### src/rtl/m_free_list_mp.sv
// Multi-port flop-based free-list allocator: NA ports each offer the (k+1)-th lowest free entry.
// Optional double-free detection is built only when FL_DFREE_CHK_EN is defined.
module m_free_list_mp #(
  parameter int EN = 8,
  parameter int NA = 2,
  localparam int IDX_W  = $clog2(EN),
  localparam int USED_W = $clog2(EN + 1)
) (
  input  logic                clk,
  input  logic                rst_n,
  input  logic                flush,
  output logic [NA-1:0]       fl_vld,
  input  logic [NA-1:0]       fl_rdy,
  output logic [NA*IDX_W-1:0] fl_idx,
  output logic [NA*EN-1:0]    fl_oh,
  input  logic                ret_vld,
  output logic                ret_rdy,
  input  logic [EN-1:0]       ret,
  output logic [USED_W-1:0]   used,
  output logic                err_dfree
);

  logic [EN-1:0]     free_q;
  logic [USED_W-1:0] used_q;
  logic              init_q;

  logic [USED_W-1:0] free_cnt;
  logic [EN-1:0]     alloc_mask;
  logic [EN-1:0]     ret_acc_mask;
  logic [EN-1:0]     ret_eff_mask;
  logic [EN-1:0]     free_d;
  logic [USED_W-1:0] used_d;

  assign free_cnt = USED_W'($countones(free_q));

  // Offers come only from registers and flush, never from fl_rdy or ret.
  always_comb begin
    int rank;
    // NOTE: every output of a combinational block gets a default first so no latch is inferred.
    fl_idx = '0;
    fl_oh  = '0;
    rank   = 0;
    for (int i = 0; i < EN; i++) begin
      if (free_q[i]) begin
        for (int k = 0; k < NA; k++) begin
          if (rank == k) begin
            fl_oh[k*EN + i]          = 1'b1;
            fl_idx[k*IDX_W +: IDX_W] = IDX_W'(i);
          end
        end
        rank++;
      end
    end
  end

  always_comb begin
    fl_vld     = '0;
    alloc_mask = '0;
    for (int k = 0; k < NA; k++) begin
      fl_vld[k] = init_q & ~flush & (int'(free_cnt) > k);
      if (fl_vld[k] && fl_rdy[k]) alloc_mask = alloc_mask | fl_oh[k*EN +: EN];
    end
  end

  assign ret_rdy      = init_q;
  assign ret_acc_mask = (ret_vld && init_q) ? ret : '0;
  // Returns of free entries or of entries allocated this cycle are ignored; allocation wins.
  assign ret_eff_mask = ret_acc_mask & ~free_q & ~alloc_mask;
  assign free_d       = (free_q & ~alloc_mask) | ret_eff_mask;
  assign used_d       = used_q + USED_W'($countones(alloc_mask))
                               - USED_W'($countones(ret_eff_mask));
  assign used         = used_q;

  // NOTE: sequential state uses non-blocking assignments so all flops update together at the edge.
  always_ff @(posedge clk or negedge rst_n) begin
    if (!rst_n) begin
      free_q <= '1;
      used_q <= '0;
      init_q <= 1'b0;
    end else begin
      init_q <= 1'b1;
      if (flush) begin
        free_q <= '1;
        used_q <= '0;
      end else begin
        free_q <= free_d;
        used_q <= used_d;
      end
    end
  end

`ifdef FL_DFREE_CHK_EN
  logic [EN-1:0] dfree_mask;
  logic          err_q;

  assign dfree_mask = ret_acc_mask & (free_q | alloc_mask);

  always_ff @(posedge clk or negedge rst_n) begin
    if (!rst_n) err_q <= 1'b0;
    else        err_q <= (|dfree_mask) & ~flush;
  end

  assign err_dfree = err_q;
`else
  assign err_dfree = 1'b0;
`endif

endmodule

### config.mk
export PLATFORM = ihp-sg13g2
export DESIGN_NAME = m_free_list_mp
export DESIGN_NICKNAME = d
export VERILOG_FILES = /design/src/rtl/m_free_list_mp.sv
export SDC_FILE = /design/constraint.sdc
export NUM_CORES = 1
export LEC_CHECK = 0
export BUFFER_PORTS_ARGS = -buffer_cell sg13g2_buf_4
export CORE_MARGIN = 24
export CORE_UTILIZATION = 65
export CTS_BUF_LIST = sg13g2_buf_2 sg13g2_buf_4 sg13g2_buf_8
export CTS_CLUSTER_SIZE = 8
export DETAILED_ROUTE_END_ITERATION = 10
export PLACE_DENSITY_LB_ADDON = 0.05
export REMOVE_ABC_BUFFERS = 1
export SYNTH_ARGS = -nofsm -noshare
export SYNTH_HDL_FRONTEND = slang
export SYNTH_SLANG_ARGS = --single-unit
### constraint.sdc
create_clock -name clk -period 5.6 [get_ports clk]
set_input_delay 1.12 -clock clk [delete_from_list [all_inputs] [get_ports clk]]
set_output_delay 1.12 -clock clk [all_outputs]
set_load 0.1 [all_outputs]
==> results.yml, run 1 <==
power_and_ir_drop:
  max-vdd-ir-drop_mv: 1.65
  clkPwrFrac: 0.099
  p_sw_mw: 0.168
  p_int_mw: 0.242
  comb_power_share: 0.538
  p_leak_nw: 108
  finalPower_mw: 0.410
  power_frac_seq: 0.363
  p_per_area_mw_per_mm2: 89.4
  switching_share: 0.409
layout:
  drive_gt1_frac: 0.136
  fillers: 305
  final_nets: 412
  stdcell_area_sq_mm: 0.00459
  antenna_cells: 0
  mostFrequentLayoutCell: "buf_4"
  final_cell_mix: "44 x buf_4, 37 x nor2_1, 32 x nand2_1, 28 x a21oi_1, 24 x o21ai_1"
  syn_to_final_growth_pct: 13.4
floorplan:
  dieArea_sq_mm: 0.0161
  die_w_um: 127
  num_rows: 20
  die_h_um: 127
  floorplan.initialDensity: 0.680
  io_pins: 44
  core_sq_mm: 0.00595
  taps: 0
hold_path:
  hp-start: "used[3]"
  holdPathStages: 2
  worstHoldEndpoint: "used[3]"
  hold_path.class: "flop to flop"
timing:
  drv_fanout: 0
  grt_setup_unrepaired: "no"
  fin_crit_sh: 0.654
  hold_viol: 0
  worst_slew_pin_slew_ns: 0.466
  fin_crit_ns: 3.66
  slew_headroom: 0.814
  skew_ns: 0.000587
  maxSlewViolCount: 0
  setup_viol_count_final: 0
  hold_slack_ns: 0.409
  fin_setup_tns_ns: 0
  fmax_ghz: 0.273
critical_path:
  critical_path.max_fanout: 8
  crit_required_ns: 5.66
  endpoint_kind: "flop"
  rr_startpoint: "free_q[3]"
  startpoint_type: "primary input"
  cp.arrival_ns: 3.73
  reg2reg_depth: 15
  reg2reg_to: "used[3]"
  reg2reg_slack_ns: 2.46
  crit_type: "primary input to flop"
cts:
  h-tree-depth: 1
  clock-sinks: 13
  hold_buffers: 0
  cts_buffers: 3
  cts_setup_buffers: 0
  clock_latency_ns: 0.18
  clk_pin_slew_ns: 0.05
  clockBufferDepth: 2
  root_buffer: "buf_4"
  cts_resized: 0
  cts_tree: "done"
logic_synthesis:
  yosysTopAreaCell: "dfrbpq_1"
  ys_seq_area_frac: 0.157
  syn_area_sq_mm: 0.00405
  synth_top_area_frac: 0.157
  ys_types: 39
  synth.area.top_cells: "dfrbpq_1 16%, xnor2_1 8.2%, nor2_1 6.6%"
  synth_flop_cell: "dfrbpq_1"
  synth.avg_cell_area_sq_um: 11.5
  synth-seq-cells: 13
  yosys_warnings: 1
  synthCells: 351
placed_design:
  io_buffers: 41
  dp_hpwl_um: 8400
  placed_cell_area_sq_mm: 0.00454
  gp_congestion: 0.550
global_routing:
  grtUsagemetal4: 0.00380
  grt_pass1_wl_um: 16300
  grt_pass1_vias: 2615
  antenna_found_initial: 0
  grt_use_metal3: 0.142
  grt_usage: 0.0872
  grt_use_metal2: 0.211
  top_usage_layer: "Metal2"
  overflow: 0
  grt_max_degree: 9
route:
  vias: 2775
  viasPerCell: 6.99
  wl_per_cell_um: 26.1
  firstDrtPassIters: 4
  drt-initial-drc-count: 250
  route.antenna.remaining_nets: 0
  drc: 0
  routed_wl_um: 10400
run_status:
  outcome: "complete, no violations"
job:
  maxCapViolCount: 0
## cells in the mapped netlist (2+ instances only)
| library cell | count |
|---|---|
| nor2_1 | 37 |
| nand2_1 | 32 |
| a21oi_1 | 28 |
| o21ai_1 | 24 |
| xnor2_1 | 23 |
| inv_1 | 19 |
| nand3_1 | 18 |
| a21o_1 | 16 |
| a221oi_1 | 14 |
| nor3_1 | 14 |
| and2_1 | 13 |
| dfrbpq_1 | 13 |
| nand2b_1 | 13 |
| buf_1 | 12 |
| nor2b_1 | 8 |
| or4_1 | 8 |
| nor4_1 | 7 |
| a22oi_1 | 6 |
| buf_8 | 6 |
| xor2_1 | 6 |
| and3_1 | 5 |
| nand4_1 | 4 |
| and4_1 | 3 |
| buf_2 | 3 |
| a21oi_2 | 2 |
| mux2_2 | 2 |
| nand3b_1 | 2 |
| or2_1 | 2 |
## cell type report
type | instances | area (sq um) | share of cell area
Timing Repair Buffer | 63 | 755 | 0.164
Tie cell | 3 | 21.8 | 0.00474
Inverter | 20 | 111 | 0.0241
Sequential cell | 13 | 637 | 0.139
Multi-Input combinational cell | 294 | 3020 | 0.657
Clock buffer | 3 | 43.5 | 0.00949
Clock inverter | 1 | 5.44 | 0.00119
## power by group through the flow
stage | Combinational [mW] | Clock [mW] | Sequential, mW
2_1_floorplan | 0.134 | 0 | 0.183
3_3_place_gp | 0.214 | 0 | 0.150
3_5_place_dp | 0.218 | 0 | 0.150
4_1_cts | 0.219 | 0.0399 | 0.149
5_1_grt | 0.236 | 0.0432 | 0.150
6_report | 0.221 | 0.0407 | 0.149
## critical path: stages
cell and delay, ns:
buf_4 0.07, buf_1 0.13, nand3b_1 0.20, buf_1 0.20, nor2_1 0.12, nand2_1 0.07
a221oi_1 0.19, xor2_1 0.30, a21oi_2 0.12, nor3_2 0.20, nor2_2 0.08, xor2_1 0.14
a221oi_1 0.31, or3_1 0.17, nand4_1 0.14, mux2_1 0.16
## state kept, by name, summed over array words and instances (netlist names)
register	count
free_q	8
ret_rdy	1
used	4
## per-layer routing
layer	up-vias	wire length, um
Metal2	1293	4790
Metal3	147	4950
Metal4	2	603
Metal5	-	12
Metal1	1333	-
## cell families (layout without fill, tap and decap cells)
kind of cell | Yosys count | count (layout) | synth area share
AO/OA/AOI/OAI | 90 | 90 | 0.240
XOR/XNOR | 29 | 29 | 0.104
buffers and inverters | 42 | 87 | 0.0941
flip-flops | 13 | 13 | 0.157
multiplexers | 3 | 3 | 0.0143
other | 2 | 3 | 0.00359
AND/OR/NAND/NOR | 172 | 172 | 0.386
## worst max path at each step
stage | startpoint | slack [ns] | endpoint
after detailed placement | flush | 1.88 | used[3]
after floorplan | free_q[0] | 2.11 | fl_idx[0]
final | flush | 1.94 | used[3]
after CTS | flush | 2.04 | used[3]
after global placement | flush | 1.99 | used[3]
after global routing | flush | 1.76 | used[3]
## metrics by stage
| step | worst slack (ns) | util | cells |
|---|---|---|---|
| 2_1_floorplan | 2.11 | - | 330 |
| 3_3_place_gp | 1.99 | 0.763 | 393 |
| 3_5_place_dp | 1.88 | 0.763 | 393 |
| 4_1_cts | 2.04 | 0.771 | 397 |
| 5_1_grt | 1.76 | 0.771 | 397 |
| 6_report | 1.94 | 0.771 | 397 |
No activity file was read; power rests on OpenSTA's default activity.
==> run 2: changes to the inputs <==
ABC_AREA = 1   (was default)
CORE_UTILIZATION = 52   (was 65)
clock period = 3 ns   (was 5.6 ns; I/O delays follow)
==> results.yml, run 2 <==
cts:
  h-tree-depth: 1
  root_buffer: "buf_4"
  cts_tree: "done"
  clk_pin_slew_ns: 0.05
  clock_latency_ns: 0.17
  clock-sinks: 13
  hold_buffers: 0
  cts_buffers: 3
  clockBufferDepth: 2
logic_synthesis:
  synth.avg_cell_area_sq_um: 10.9
  synth_common_cells: "46 x nand2_1, 36 x inv_1, 35 x nand3_1, 22 x nor2_1"
  ys_types: 30
  synth_flop_cell: "dfrbpq_1"
  synth_most_common_cell: "nand2_1"
  yosysTopAreaCell: "dfrbpq_1"
  synthCells: 269
  syn_area_sq_mm: 0.00293
  synth_top_area_frac: 0.217
  synth-seq-cells: 13
  ys_seq_area_frac: 0.217
  yosys_warnings: 1
  synth.area.top_cells: "dfrbpq_1 22%, nand2_1 11%, nand3_1 11%"
power_and_ir_drop:
  max-vdd-ir-drop_mv: 2.15
  p_per_area_mw_per_mm2: 219
  p_leak_nw: 118
timing:
  hold_slack_ns: 0.419
  setup_viol_count_final: 0
  skew_ns: 0.00204
  fin_crit_ns: 2.85
  worst_slew_pin_slew_ns: 0.277
  grt_setup_unrepaired: "yes"
  maxSlewViolCount: 0
  setup_slack_ns: 0.150
  drv_fanout: 0
  fin_setup_tns_ns: 0
  fmax_ghz: 0.351
  slew_headroom: 0.890
  fin_crit_sh: 0.950
  hold_viol: 0
layout:
  antenna_cells: 0
  final_cell_mix: "45 x buf_4, 37 x inv_1, 35 x nand3_1, 33 x nand2_1, 31 x nand2_2"
  drive_gt1_frac: 0.311
  largest-register: "free_q"
  syn_to_final_growth_pct: 29.7
  final_nets: 349
  mostFrequentLayoutCell: "buf_4"
  largest_reg_flops: 8
critical_path:
  path_buf_inv: 2
  critical-path-max-stage-delay_ns: 0.22
  crit_top_cell: "nand2_2"
  reg2reg_depth: 30
  critical_path.max_fanout: 5
  endpoint_kind: "flop"
  reg2reg_to: "used[3]"
  crit_required_ns: 3.06
  cp.arrival_ns: 2.91
  rr_startpoint: "free_q[0]"
  startpoint_type: "flop"
  crit_family: "simple AND/OR/NAND/NOR gates"
  crit_slowest_cell: "dfrbpq_2"
  crit_type: "flop to flop"
  reg2reg_slack_ns: 0.15
floorplan:
  die_w_um: 123
  io_pins: 44
  floorplan.initialDensity: 0.545
  die_h_um: 123
  dieArea_sq_mm: 0.0151
  num_rows: 19
  taps: 0
  core_sq_mm: 0.00538
global_routing:
  grt_use_metal3: 0.109
  grt_pass1_vias: 1755
  overflow: 0
  grtUsagemetal4: 0
  grt_usage: 0.0616
  grt_use_metal2: 0.141
  top_usage_layer: "Metal2"
  antenna_found_initial: 0
  grt_pass1_wl_um: 10900
  grt_max_degree: 9
run_status:
  outcome: "complete, no violations"
hold_path:
  hold_path.class: "flop to flop"
  worstHoldEndpoint: "free_q[0]"
  hp-start: "free_q[0]"
  holdPathStages: 3
route:
  wl_per_cell_um: 22.1
  routed_wl_um: 7390
  drc: 0
  firstDrtPassIters: 4
  wl_metal3_um: 3550
  drt-initial-drc-count: 72
  viasPerCell: 5.62
  metal4WireLength_um: 57
  route.antenna.remaining_nets: 0
  vias: 1877
  drt-metal2-wl_um: 3780
job:
  maxCapViolCount: 0
placed_design:
  gp_congestion: 0.544
  io_buffers: 41
  post-place-ws_ns: 0.0830
  dp_hpwl_um: 6120
run 2: cell count changes after synthesis, sizes merged, moves of 6 or more:
cell / previous run / this run
a21o: 16 / 2
a21oi: 30 / 19
a221oi: 14 / 0
and2: 13 / 3
buf: 22 / 4
inv: 20 / 40
nand2: 33 / 64
nand2b: 14 / 8
nand3: 18 / 35
nor2: 38 / 23
nor3: 15 / 7
o21ai: 24 / 6
or4: 8 / 1
run 2: worst min-delay path: cells and delay by family (launching register included):
kind                   cells  cell delay, ns
DFF                        1            0.21
and+or+nand+nor            2            0.10
buffers and inverters      1            0.08
run 2: timing repair:
| item | CTS | global route |
|---|---|---|
| setup endpoints to repair | 0 | 4 |
| setup buffers | 0 | 17 |
| resized for setup | 0 | 24 |
run 2: routing by layer:
layer / vias to the layer above / share of wire
Metal5: - / 0
Metal1: 1003 / -
Metal4: 0 / 0.0077
Metal3: 18 / 0.48
Metal2: 856 / 0.51
run 2: how the worst max path moves through the flow:
stage,slack [ns],end,cells after the start,startpoint
global placement,0.13,used[3],24,ret_vld
global route,-0.06,used[3],26,free_q[1]
CTS,0.08,used[3],27,free_q[1]
finish,0.15,used[3],30,free_q[0]
floorplan,-1.32,used[3],22,free_q[1]
detailed placement,0.08,used[3],24,ret_vld
run 2: layout make-up:
type / instances / area [sq um]
inverter: 40 / 225
clock buffer: 3 / 43.5
timing repair buffer: 64 / 769
clock inverter: 1 / 5.44
sequential: 13 / 640
multi-input combinational: 210 / 2100
tie: 3 / 21.8
fill: 307 / 1580
run 2: cells by family (layout without fill, tap and decap cells):
logic type,count (synthesis),count (layout),share of synthesized area
simple gates,161,161,0.487
buf+inv,44,108,0.0892
compound gates,29,29,0.103
xor+xnor,20,20,0.0991
flops,13,13,0.217
other cells,2,3,0.00495
run 2: through the flow:
stage               cells  power, mW  area, sq um  utilization
global placement      313      0.717         3540        0.658
floorplan             266      0.627         2900            -
global route          334      0.868         3800        0.707
finish                334      0.833         3800        0.707
detailed placement    313      0.724         3540        0.658
CTS                   317      0.798         3590        0.667
run 2: power by group:
| part | switching, mW | internal [mW] |
|---|---|---|
| clock network | 0.0371 | 0.0379 |
| logic | 0.294 | 0.186 |
| registers | 0.0137 | 0.264 |
==> run 3: changes to the inputs <==
ABC_AREA = 0   (was 1)
CORE_UTILIZATION = 65   (was 52)
clock period = 3.5 ns   (was 3 ns; I/O delays follow)
==> results.yml, run 3 (synthesized netlist as in run 1, its figures left out) <==
floorplan:
  core_sq_mm: 0.00595
  dieArea_sq_mm: 0.0161
  io_pins: 44
  num_rows: 20
  die_w_um: 127
  die_h_um: 127
  floorplan.initialDensity: 0.680
  taps: 0
timing:
  fin_crit_ns: 3.16
  drv_fanout: 0
  fin_crit_sh: 0.902
  skew_ns: 0.00528
  fmax_ghz: 0.317
  hold_viol: 0
  slew_headroom: 0.866
  grt_setup_unrepaired: "no"
  setup_viol_count_final: 0
  worst_slew_pin_slew_ns: 0.337
  fin_setup_tns_ns: 0
  maxSlewViolCount: 0
power_and_ir_drop:
  p_per_area_mw_per_mm2: 143
  max-vdd-ir-drop_mv: 2.68
  p_leak_nw: 107
global_routing:
  grtUsagemetal4: 0.00146
  grt_pass1_vias: 2636
  grt_use_metal2: 0.216
  top_usage_layer: "Metal2"
  grt_pass1_wl_um: 16400
  grt_max_degree: 9
  grt_use_metal3: 0.142
  grt_usage: 0.0879
  antenna_found_initial: 0
  overflow: 0
placed_design:
  numPlacedInstances: 397
  placed_cell_area_sq_mm: 0.00457
  io_buffers: 41
  dp_hpwl_um: 8480
  gp_congestion: 0.560
critical_path:
  crit_slowest_cell: "a221oi_1"
  crit_type: "primary input to flop"
  path_buf_inv: 2
  crit_required_ns: 3.56
  critical-path-max-stage-delay_ns: 0.32
  cp.arrival_ns: 3.22
  startpoint_type: "primary input"
  crit_family: "simple AND/OR/NAND/NOR gates"
  path_cells: "buf_4 -> nand3b_1 -> nor4_1 -> a21o_1 -> nor2_1 -> inv_1 -> nand3_1 -> and3_2 -> nor3_2 -> nor2_2 -> xor2_1 -> a221oi_1 -> or3_1 -> nand4_1 -> mux2_1"
  endpoint_kind: "flop"
  critical_path.max_fanout: 7
layout:
  final_nets: 416
  largest_reg_flops: 8
  multi_input_area_sq_mm: 0.00302
  final_cell_mix: "44 x buf_4, 37 x nor2_1, 32 x nand2_1, 28 x a21oi_1, 25 x buf_1"
  post-route-util: 0.776
  fillers: 296
  largest-register: "free_q"
  antenna_cells: 0
  register_area_sq_um: 637
  stdcell_area_sq_mm: 0.00462
  mostFrequentLayoutCell: "buf_4"
  instances_no_fill: 401
  drive_gt1_frac: 0.137
  syn_to_final_growth_pct: 14.1
cts:
  cts_tree: "done"
  cts_buffers: 3
  cts_setup_buffers: 0
  hold_buffers: 0
  clock-sinks: 13
  clk_pin_slew_ns: 0.05
  cts_resized: 0
  clock_latency_ns: 0.18
  root_buffer: "buf_4"
  h-tree-depth: 1
  clockBufferDepth: 2
route:
  route.antenna.remaining_nets: 0
  routed_wl_um: 10200
  drc: 0
  wl_per_cell_um: 25.5
  drt-initial-drc-count: 233
  viasPerCell: 7.05
  firstDrtPassIters: 5
  vias: 2827
hold_path:
  hold_path.class: "flop to flop"
run_status:
  outcome: "complete, no violations"
job:
  maxCapViolCount: 0
run 3: cell types whose count changed in the layout (fill, tap and decap cells not counted), moves of 15 or more:
cell	previous run	this run
nand3_1	35	18
nor2_1	16	37
o21ai_1	6	24
nand2_2	31	1
inv_1	37	20
a21oi_1	13	28
run 3: where the power goes:
| part | switching, mW | total (mW) | internal (mW) |
|---|---|---|---|
| clock network | 0.0325 | 0.0650 | 0.0325 |
| logic | 0.227 | 0.358 | 0.130 |
| registers | 0.0125 | 0.238 | 0.225 |
run 3: final timing paths:
path | endpoint | slack, ns | depth (start not counted) | startpoint
max reg2reg | used[3] | 0.42 | 16 | free_q[2]
min reg2reg | used[3] | 0.39 | 2 | used[3]
max in group asynchronous | free_q[2] | 2.49 | 2 | rst_n
max | used[3] | 0.34 | 15 | flush
min | used[3] | 0.39 | 2 | used[3]
min in group asynchronous | used[2] | 0.72 | 1 | rst_n
run 3: cell type report:
class | count | area share
Clock inverter | 1 | 0.00118
Sequential cell | 13 | 0.138
Inverter | 20 | 0.0240
Tie cell | 3 | 0.00471
Multi-Input combinational cell | 294 | 0.653
Timing Repair Buffer | 67 | 0.170
Clock buffer | 3 | 0.00943
run 3: worst register-to-register path, stage delays in order (launching register included):
cell      delay [ns]
dfrbpq_1        0.29
buf_1           0.21
buf_1           0.14
nand2b_2        0.09
and3_1          0.10
o21ai_1         0.28
a221oi_1        0.11
a221oi_1        0.14
xor2_1          0.28
a21oi_2         0.11
nor3_2          0.21
nor2_2          0.08
xor2_1          0.15
a221oi_1        0.32
or3_1           0.18
nand4_1         0.13
mux2_1          0.16
run 3: routing by layer:
layer   up-vias  wire [um]  share of wire
Metal1     1344          -              -
Metal2     1327       4640           0.45
Metal3      154       4890           0.48
Metal4        2        696          0.068
Metal5        -         11         0.0011
run 3: stage by stage:
stage | hold WS (ns) | setup WS [ns] | power, mW
6_report | 0.392 | 0.344 | 0.660
5_1_grt | 0.417 | 0.128 | 0.690
4_1_cts | 0.392 | 0.418 | 0.657
3_5_place_dp | 0.373 | 0.244 | 0.594
3_3_place_gp | 0.368 | 0.402 | 0.584
2_1_floorplan | 0.353 | 0.0265 | 0.507
